==> config.mk <==
export PLATFORM = asap7
export DESIGN_NAME = prince_sbox_layer_ctrl
export DESIGN_NICKNAME = d
export VERILOG_FILES = /design/src/rtl/prince_sbox_layer_ctrl.sv
export SDC_FILE = /design/constraint.sdc
export NUM_CORES = 1
export LEC_CHECK = 0
export ABC_AREA = 1
export ABC_CLOCK_PERIOD_IN_PS = 610
export BUFFER_PORTS_ARGS = -buffer_cell BUFx2_ASAP7_75t_R
export CELL_PAD_IN_SITES_DETAIL_PLACEMENT = 0
export CELL_PAD_IN_SITES_GLOBAL_PLACEMENT = 1
export CORE_MARGIN = 1
export CORE_UTILIZATION = 40
export CORNER = BC
export DETAILED_ROUTE_END_ITERATION = 6
export HOLD_SLACK_MARGIN = 8.0
export PLACE_DENSITY = 0.74
export SETUP_SLACK_MARGIN = 30.0
export SYNTH_ARGS = -nofsm -noshare
export SYNTH_HDL_FRONTEND = slang
export SYNTH_SLANG_ARGS = --single-unit
==> constraint.sdc <==
# times in ps, capacitances in fF
create_clock -name clk -period 610 [get_ports clk]
set_input_delay 122 -clock clk [delete_from_list [all_inputs] [get_ports clk]]
set_output_delay 122 -clock clk [all_outputs]
set_load 2 [all_outputs]
==> src/rtl/prince_sbox_layer_ctrl.sv <==
// Time-shares one masked PRINCE S-box over a 2-share state, one nibble per cycle.
// Optional build macro SBOX_IDLE_ZERO_EN: quiet S-box inputs and scrub captured shares when idle.
module prince_sbox_layer_ctrl #(
  parameter int NIBBLES  = 16,
  parameter int SBOX_LAT = 1,
  localparam int DATA_W  = 4 * NIBBLES
) (
  input  logic              clk,
  input  logic              rst_n,
  input  logic              in_valid,
  output logic              in_ready,
  input  logic [DATA_W-1:0] in_share0,
  input  logic [DATA_W-1:0] in_share1,
  input  logic              abort,
  output logic              out_valid,
  input  logic              out_ready,
  output logic [DATA_W-1:0] out_share0,
  output logic [DATA_W-1:0] out_share1,
  output logic              busy,
  output logic [1:0]        sb_ina,
  output logic [1:0]        sb_inb,
  output logic [1:0]        sb_inc,
  output logic [1:0]        sb_ind,
  input  logic [3:0]        sb_out0,
  input  logic [3:0]        sb_out1
);

  localparam int CNT_W  = (NIBBLES > 1) ? $clog2(NIBBLES) : 1;
  localparam int DCNT_W = $clog2(SBOX_LAT + 1);

  typedef enum logic [1:0] {IDLE, FEED, DRAIN, DONE} state_t;

  state_t                          state, state_nxt;
  logic [CNT_W-1:0]                cnt;
  logic [DCNT_W-1:0]               dcnt;
  logic [DATA_W-1:0]               s0_q, s1_q;
  logic [DATA_W-1:0]               o0_q, o1_q;
  logic [SBOX_LAT-1:0]             vld_p;
  logic [SBOX_LAT-1:0][CNT_W-1:0]  idx_p;
  logic [3:0]                      n0, n1;
  logic                            kill;

  function automatic logic [3:0] nib(input logic [DATA_W-1:0] v, input logic [CNT_W-1:0] c);
    return v[{c, 2'b00} +: 4];
  endfunction

  assign kill       = abort && (state != IDLE);
  assign in_ready   = (state == IDLE);
  assign out_valid  = (state == DONE);
  assign busy       = (state == FEED) || (state == DRAIN);
  assign out_share0 = o0_q;
  assign out_share1 = o1_q;

  always_comb begin
    state_nxt = state;
    case (state)
      IDLE:  if (in_valid) state_nxt = FEED;
      FEED:  if (abort) state_nxt = IDLE;
             else if (cnt == CNT_W'(NIBBLES - 1)) state_nxt = DRAIN;
      DRAIN: if (abort) state_nxt = IDLE;
             else if (dcnt == DCNT_W'(SBOX_LAT - 1)) state_nxt = DONE;
      DONE:  if (abort || out_ready) state_nxt = IDLE;
      default: state_nxt = IDLE;
    endcase
  end

  // cnt parks on the last fed nibble, so the S-box inputs hold it outside FEED
  always_comb begin
    n0 = nib(s0_q, cnt);
    n1 = nib(s1_q, cnt);
`ifdef SBOX_IDLE_ZERO_EN
    if (state != FEED) begin
      n0 = '0;
      n1 = '0;
    end
`endif
    sb_ina = {n1[0], n0[0]};
    sb_inb = {n1[1], n0[1]};
    sb_inc = {n1[2], n0[2]};
    sb_ind = {n1[3], n0[3]};
  end

  // Control: state, counters and the tagged valid pipeline
  always_ff @(posedge clk or negedge rst_n) begin
    if (!rst_n) begin
      state <= IDLE;
      cnt   <= '0;
      dcnt  <= '0;
      vld_p <= '0;
      idx_p <= '0;
    end else begin
      state <= state_nxt;
      case (state)
        IDLE:  if (in_valid) cnt <= '0;
        FEED: begin
          if (cnt != CNT_W'(NIBBLES - 1)) cnt <= cnt + 1'b1;
          dcnt <= '0;
        end
        DRAIN: dcnt <= dcnt + 1'b1;
        default: ;
      endcase
      if (kill) begin
        vld_p <= '0;
      end else begin
        vld_p[0] <= (state == FEED);
        idx_p[0] <= cnt;
        for (int k = 1; k < SBOX_LAT; k++) begin
          vld_p[k] <= vld_p[k-1];
          idx_p[k] <= idx_p[k-1];
        end
      end
    end
  end

  // Data: captured input shares and the collected S-box results
  always_ff @(posedge clk or negedge rst_n) begin
    if (!rst_n) begin
      s0_q <= '0;
      s1_q <= '0;
      o0_q <= '0;
      o1_q <= '0;
    end else begin
      if (in_valid && state == IDLE) begin
        s0_q <= in_share0;
        s1_q <= in_share1;
      end
`ifdef SBOX_IDLE_ZERO_EN
      else if (kill || (state == DONE && out_ready)) begin
        s0_q <= '0;
        s1_q <= '0;
      end
`endif
      if (vld_p[SBOX_LAT-1] && !kill) begin
        o0_q[{idx_p[SBOX_LAT-1], 2'b00} +: 4] <= sb_out0;
        o1_q[{idx_p[SBOX_LAT-1], 2'b00} +: 4] <= sb_out1;
      end
    end
  end

endmodule
==> flow_summary.ini, run 1 <==
[outcome]
status = finished, final reports clean

[global_routing]
track_usage_pct = 9.46
overflow = 0
grt_max_degree = 115
grt_pass1_vias = 13017
grt_pass1_wl_um = 7430

[cts]
cts_buffers = 16
htreeDepth = 1
ctsLongestPathBuffers = 3
clock_latency_ps = 67
cts_tree = done
postCtsHoldBufs = 0
cts-root-buf = BUFx8
post_cts_resized = 0
cts.clk_slew.worst_paths_ps = 13
clock_sinks = 268
cts_setup_buffers = 0

[critical_path]
max_stage_delay_ps = 77
crit_family = buffers and inverters
slowest_stage = INVx2
cpMostUsedCell = OAI21x1
worst-path-buf-inv = 3
path_cells = INVx2, BUFx6f, NOR2x1, OAI21x1, AOI21x1, OAI21x1, NAND2x1, BUFx2
crit_fanout = 47
worstPathArrival_ps = 326
crit_type = register to primary output
crit_path_end_kind = primary output
start_kind = register
crit_required_ps = 488

[logic_synthesis]
ys_ff_latch = 268
synth.distinct_cells = 32
synthFlopType = DFFASRHQNx1
syn_inst = 1458
synth_area_um2 = 211
seq_area_frac_synth_pct = 48.2
avgSynthCellArea_um2 = 0.145
async_flop_share_pct = 100
ys_warn_count = 1

[cells_and_area]
final_cell_mix = 280 x BUFx2, 268 x DFFASRHQNx1, 268 x TIEHIx1
final_area_um2 = 248
layout_commonest_cell = BUFx2
num_antenna_cells = 0
fin_nets = 2084
drive_above_1_share_pct = 25.6
area_growth_pct = 17.8

[sta]
rsz0062_at_grt = false
relSlewSlack_pct = 7.09
period_share_pct = 73.4
fin_setup_tns_ps = 0
max_clock_freq_ghz = 2.23
fin_ws_ps = 162
hold_viol_final = 0
tightestPinTransition_ps = 297
min_period_ps = 448
final-setup-viol-count = 0
finalMaxSlewViolations = 0
clock_skew_ps = 7.78

[drt]
wirelength_um = 4920
drc_errors = 0
vias = 14267
firstDrtPassIters = 4
antenna_left = 0
via_per_inst = 6.73
wire_per_inst_um = 2.32
drt_iter0_markers = 226

[place]
post_dp_cell_area_um2 = 242
io_buffers = 279
hpwl_um = 3650
gp_congestion = 0.551
dp_slack_ps = 212

[flow_run]
cap_violations = 0

[power]
power_leakage_nw = 124
power.density_nw_per_um2 = 14600
peakVddDrop_mv = 4.36

[die]
fp-row-count = 84
die_x_um = 25.0
core_um2 = 519
floorplan.initialDensity_pct = 40.6
die-area_um2 = 623
die_h_um = 25.0
ios = 280

[min_path]
hp-class = register to register
## synthesized netlist by cell type, types with 4 or more instances
| cell type | count | share of area, % |
|---|---|---|
| BUFx2 | 64 | 2.2 |
| NAND3x1 | 41 | 3.1 |
| AOI21x1 | 37 | 2.0 |
| OAI21x1 | 189 | 10 |
| BUFx6f | 9 | 0.62 |
| DFFASRHQNx1 | 268 | 48 |
| AND3x1 | 13 | 0.54 |
| INVx1 | 165 | 3.4 |
| NAND2x2 | 4 | 0.28 |
| BUFx3 | 16 | 0.66 |
| INVx2 | 5 | 0.14 |
| NOR2x1 | 208 | 8.6 |
| AND2x2 | 10 | 0.42 |
| OA21x2 | 147 | 7.1 |
| AO21x1 | 21 | 0.87 |
| NAND2x1 | 240 | 10 |
## report_power, final
group / internal [mW] / switching [mW] / leakage (nW)
registers: 1.05 / 0.222 / 32.1
clock network: 0.302 / 0.234 / 6.53
logic: 0.769 / 1.04 / 85.7
total: 2.12 / 1.50 / 124
## kinds of logic (layout without fill, tap and decap cells)
kind of cell           Yosys count  after routing  share of synthesized area (%)
other                            1            268                         0.0208
buffers and inverters          264            491                           7.33
AO/OA/AOI/OAI                  397            397                           20.7
AND/OR/NAND/NOR                526            526                           23.6
XOR/XNOR                         2              2                          0.152
flip-flops                     268            268                           48.2
## final cells by class
cell class	count	area, um^2
fill	2732	271
clock buffer	26	6.62
tap	168	4.90
sequential	268	102
multi-input combinational	925	93.7
clock inverter	1	0.0729
timing repair buffer	292	21.9
inverter	172	7.70
tie	268	11.7
## metrics by stage
stage	instances	util, %	hold WS (ps)	power, mW
2_1_floorplan	1725	-	36.9	2.73
3_3_place_gp	2093	46.5	38.0	3.09
3_5_place_dp	2093	46.5	38.4	3.10
4_1_cts	2120	47.8	38.6	3.63
5_1_grt	2120	47.8	39.3	3.75
6_report	2120	47.8	38.2	3.62
## routing by layer
layer | share of wire (%) | wire, um | track usage, % | up-vias
M7 | 0 | 0 | 0 | -
M2 | 38 | 1880 | 22.5 | 8043
M5 | 3.1 | 153 | 1.76 | 0
M6 | 0 | 0 | 0 | 0
M4 | 9.7 | 478 | 2.68 | 161
M3 | 49 | 2410 | 19.3 | 784
M1 | - | - | - | 5279
## worst paths after layout
kind                                 from        endpoint  slack, ps  cells after the start
min in group asynchronous           rst_n  out_share1[56]         67                      1
setup reg to reg                 state[1]  out_share0[39]        278                      6
hold reg to reg            out_share0[51]  out_share0[51]         38                      1
max in group asynchronous           rst_n  out_share1[31]        364                      2
hold / removal             out_share0[51]  out_share0[51]         38                      1
setup / recovery                   cnt[0]       sb_inb[1]        162                      8
## flip-flops by register name (all words and copies together) (netlist names), 2 cells and up
register / cells
out_share1: 64
state: 2
s1_q: 64
idx_p: 4
cnt: 4
out_share0: 64
s0_q: 64
(Power assumes the default switching activity.)
==> run 2: changes to the inputs <==
--- a/config.mk
+++ b/config.mk
@@ -6,7 +6,7 @@
 export NUM_CORES = 1
 export LEC_CHECK = 0
 export ABC_AREA = 1
-export ABC_CLOCK_PERIOD_IN_PS = 610
+export ABC_CLOCK_PERIOD_IN_PS = 405
 export BUFFER_PORTS_ARGS = -buffer_cell BUFx2_ASAP7_75t_R
 export CELL_PAD_IN_SITES_DETAIL_PLACEMENT = 0
 export CELL_PAD_IN_SITES_GLOBAL_PLACEMENT = 1
@@ -15,7 +15,7 @@
 export CORNER = BC
 export DETAILED_ROUTE_END_ITERATION = 6
 export HOLD_SLACK_MARGIN = 8.0
-export PLACE_DENSITY = 0.74
+export PLACE_DENSITY = 0.77
 export SETUP_SLACK_MARGIN = 30.0
 export SYNTH_ARGS = -nofsm -noshare
 export SYNTH_HDL_FRONTEND = slang
==> constraint.sdc (replaced) <==
# times in ps, capacitances in fF
create_clock -name clk -period 405 [get_ports clk]
set_input_delay 81 -clock clk [delete_from_list [all_inputs] [get_ports clk]]
set_output_delay 81 -clock clk [all_outputs]
set_load 2 [all_outputs]
==> flow_summary.ini, run 2 (same netlist as run 1, synthesis figures left out) <==
[drt]
drc_errors = 0
wl_m2_um = 1890
antenna_left = 0
via_per_inst = 6.67
m3WireLength_um = 2460
route.m4.wl_um = 499
drt_iter0_markers = 251
firstDrtPassIters = 4
wire_per_inst_um = 2.34
vias = 14290
wirelength_um = 5010

[power]
power_leakage_nw = 127
peakVddDrop_mv = 4.42
power.density_nw_per_um2 = 21700

[global_routing]
overflow = 0
grt_pass1_vias = 13280
grt_max_degree = 74
track_usage_pct = 9.69
grt_pass1_wl_um = 7640

[cells_and_area]
regArea_um2 = 102
finalNonFillerCells = 2141
final_util_pct = 48.2
drive_above_1_share_pct = 26.6
multi_input_area_um2 = 94.0
fill_cells = 2765
area_growth_pct = 18.8
final_cell_mix = 281 x BUFx2, 268 x DFFASRHQNx1, 268 x TIEHIx1
fin_nets = 2105
layout_commonest_cell = BUFx2
num_antenna_cells = 0

[die]
die-area_um2 = 623
die_x_um = 25.0
die_h_um = 25.0
ios = 280
fp-row-count = 84
core_um2 = 519
floorplan.initialDensity_pct = 40.6

[cts]
cts.clk_slew.worst_paths_ps = 13
cts-root-buf = BUFx8
cts_setup_buffers = 0
cts_buffers = 16
clock_sinks = 268
htreeDepth = 1
clock_latency_ps = 66
cts_tree = done
ctsLongestPathBuffers = 3

[place]
placedCellCount = 2114
gp_congestion = 0.548
io_buffers = 279
hpwl_um = 3770
dp_slack_ps = 96.9

[sta]
max_clock_freq_ghz = 2.66
clock_skew_ps = 6.20
min_period_ps = 376
period_share_pct = 92.9
fin_ws_ps = 28.8
finalMaxSlewViolations = 0
relSlewSlack_pct = 36.2
hold_viol_final = 0
tightestPinTransition_ps = 204
final-setup-viol-count = 0
fin_setup_tns_ps = 0
rsz0062_at_grt = false
whs_ps = 19.7

[critical_path]
start_kind = register
max_stage_delay_ps = 51
crit_required_ps = 324
cpMostUsedCell = OAI21x1
r2r_start = idx_p[0]
crit_path_end_kind = primary output
worst-path-buf-inv = 2
crit_type = register to primary output
crit_fanout = 68
crit_family = flip-flops
setup.worst_path.start = cnt[0]
path_cells = BUFx10, NOR2x1, OAI21x1, AOI21x1, OAI21x1, NAND2x1, BUFx2
worstPathArrival_ps = 295
reg2reg_setup_slack_ps = 111
slowest_stage = DFFASRHQNx1

[min_path]
hp-class = primary input to asynchronous set/reset pin

[outcome]
status = finished, final reports clean

[flow_run]
cap_violations = 0
run 2: worst paths after layout:
path	cells past startpoint	end
max in group asynchronous	2	s1_q[55]
max reg2reg	6	out_share1[36]
min	1	out_share1[59]
min in group clk	2	s1_q[28]
max	7	sb_inb[0]
min reg2reg	1	out_share1[5]
run 2: where the power goes:
group | total, mW | internal [mW] | switching, mW
Clock | 0.784 | 0.423 | 0.360
Sequential | 1.91 | 1.58 | 0.328
Combinational | 2.73 | 1.14 | 1.60
run 2: final cells by class:
type	count	share of cell area (%)
inverter	172	3.08
multi-input combinational	925	37.6
clock buffer	24	2.44
sequential	268	40.6
timing repair buffer	313	9.56
tie	268	4.68
clock inverter	3	0.111
tap	168	1.96
run 2: worst reg2reg max path, stage delays in order (launching register included):
cell         delay [ps]
DFFASRHQNx1          59
INVx1                24
AND3x1               55
INVx2                41
NOR2x1               62
NOR2x1               26
AOI21x1              13
run 2: per-stage QoR:
stage	power, mW	instance area, um^2
after floorplan	4.11	222
after global placement	4.65	244
after detailed placement	4.67	244
after CTS	5.45	250
after global routing	5.63	250
final	5.43	250
run 2: timing repair:
action                                 in CTS  in global routing
hold buffers                                0                  0
endpoints found under the hold margin       0                  0
setup endpoints to repair                   0                  8
gates resized for setup                     0                  8
run 2: per-layer routing:
metal / vias to the layer above / track usage, % / share of wire [%]
M7: - / 0 / 0
M4: 163 / 2.60 / 10
M2: 8022 / 23.1 / 38
M1: 5321 / - / -
M3: 782 / 19.7 / 49
M5: 2 / 2.03 / 3.2
M6: 0 / 0 / 0
==> run 3: changes to the inputs <==
--- a/config.mk
+++ b/config.mk
@@ -10,6 +10,7 @@
 export BUFFER_PORTS_ARGS = -buffer_cell BUFx2_ASAP7_75t_R
 export CELL_PAD_IN_SITES_DETAIL_PLACEMENT = 0
 export CELL_PAD_IN_SITES_GLOBAL_PLACEMENT = 1
+export CORE_ASPECT_RATIO = 1.2
 export CORE_MARGIN = 1
 export CORE_UTILIZATION = 40
 export CORNER = BC
==> flow_summary.ini, run 3 (same netlist as run 1, synthesis figures left out) <==
[critical_path]
crit_required_ps = 324
cpMostUsedCell = OAI21x1
slowest_stage = BUFx3
crit_path_end_kind = primary output
timing.rr.end = out_share0[38]
path_cells = BUFx3, OAI21x1, AOI21x1, OAI21x1, NAND2x1, BUFx2
reg2reg_setup_slack_ps = 123
start_kind = register
max_stage_delay_ps = 54
crit_type = register to primary output
worstPathArrival_ps = 278
r2r_cells = 8
crit_fanout = 35
r2r_start = state[1]

[cts]
cts-root-buf = BUFx8
postCtsHoldBufs = 0
post_cts_resized = 0
htreeDepth = 1
ctsLongestPathBuffers = 3
clock_latency_ps = 64
cts_buffers = 16
cts.clk_slew.worst_paths_ps = 14
clock_sinks = 268
cts_setup_buffers = 0
cts_tree = done

[drt]
vias = 14366
wirelength_um = 5030
drc_errors = 0
route.m4.wl_um = 416
antenna_left = 0
via_per_inst = 6.67
m3WireLength_um = 2630
wl_m2_um = 1840
firstDrtPassIters = 3
wire_per_inst_um = 2.34
drt_iter0_markers = 279

[global_routing]
overflow = 0
grt_max_degree = 69
grt_pass1_vias = 13278
track_usage_pct = 9.66
grt_pass1_wl_um = 7660

[die]
ios = 280
die-area_um2 = 623
die_h_um = 27.1
die_x_um = 23.0
core_um2 = 519
floorplan.initialDensity_pct = 40.6
fp-row-count = 92

[cells_and_area]
area_growth_pct = 19.1
drive_above_1_share_pct = 26.4
fill_cells = 2748
num_antenna_cells = 0
layout_commonest_cell = BUFx2
fin_nets = 2101
final_area_um2 = 251
final_cell_mix = 280 x BUFx2, 268 x DFFASRHQNx1, 268 x TIEHIx1

[sta]
finalMaxSlewViolations = 0
period_share_pct = 88.7
clock_skew_ps = 4.49
min_period_ps = 359
tightestPinTransition_ps = 172
rsz0062_at_grt = false
relSlewSlack_pct = 46.2
fin_setup_tns_ps = 0
hold_viol_final = 0
max_clock_freq_ghz = 2.78
final-setup-viol-count = 0

[min_path]
hp-class = primary input to asynchronous set/reset pin

[outcome]
status = finished, final reports clean

[power]
seq_power_share_pct = 35.1
peakVddDrop_mv = 7.65
power.density_nw_per_um2 = 21700
switching_share_pct = 42.1
power_leakage_nw = 127
power_frac_comb_pct = 49.9
p_int_mw = 3.16
p_clk_share_pct = 15.0
p_sw_mw = 2.29

[place]
gp_congestion = 0.554
hpwl_um = 3860
post_dp_cell_area_um2 = 244
io_buffers = 279

[flow_run]
cap_violations = 0
==> run 3: cell count changes in the layout (fill, tap and decap cells not counted), sizes merged <==
cell	previous run	this run
BUF	337	334
CKINVDC	0	1
INV	175	174
==> run 3: area by class of cell <==
class | count | area [um^2] | share of cell area, %
flip-flops and latches | 268 | 102 | 40.5
multi-input cells | 925 | 93.9 | 37.4
repair buffers | 309 | 23.8 | 9.48
tie cells | 268 | 11.7 | 4.67
inverters | 172 | 7.70 | 3.07
clock buffers | 25 | 6.44 | 2.57
well taps | 184 | 5.37 | 2.14
clock inverters | 3 | 0.554 | 0.221
==> run 3: how the worst max path moves through the flow <==
stage | start | to | slack [ps] | cells after the start
6_report | cnt[1] | sb_ina[1] | 46 | 6
5_1_grt | cnt[0] | sb_inc[0] | 36 | 7
4_1_cts | cnt[0] | sb_ina[1] | 45 | 7
3_5_place_dp | abort | out_share1[29] | 99 | 7
3_3_place_gp | abort | out_share0[28] | 104 | 7
2_1_floorplan | cnt[2] | sb_ina[1] | 146 | 6
==> run 3: metal layers <==
| metal | global-route usage [%] | vias up | share of wire (%) |
|---|---|---|---|
| M1 | - | 5314 | - |
| M2 | 21.6 | 8189 | 36 |
| M3 | 21.1 | 741 | 52 |
| M4 | 2.27 | 122 | 8.3 |
| M5 | 1.89 | 0 | 2.9 |
| M6 | 0 | 0 | 0 |
| M7 | 0 | - | 0 |
==> run 3: power groups by stage <==
stage          Sequential [mW]  Combinational, mW  Clock [mW]
6_report                  1.91               2.72       0.817
5_1_grt                   1.93               2.86       0.857
4_1_cts                   1.91               2.74       0.827
3_5_place_dp              1.93               2.73           0
3_3_place_gp              1.93               2.72           0
2_1_floorplan             1.87               2.24           0
==> run 3: worst max-delay path, delay by kind of cell (launching register included) <==
family / cells / cell delay, ps
flops: 1 / 46
compound gates: 3 / 50
simple gates: 1 / 15
buf+inv: 2 / 72
==> run 3: stage by stage <==
stage | utilization (%) | total power, mW | hold slack (ps) | instances | setup slack [ps]
after floorplan | - | 4.11 | 36.9 | 1725 | 146
after global placement | 47.0 | 4.65 | 38.0 | 2126 | 104
after detailed placement | 47.0 | 4.67 | 38.1 | 2126 | 99.4
after CTS | 48.3 | 5.48 | 23.5 | 2154 | 44.5
after global routing | 48.4 | 5.65 | 20.9 | 2154 | 35.6
final | 48.4 | 5.45 | 21.2 | 2154 | 45.7
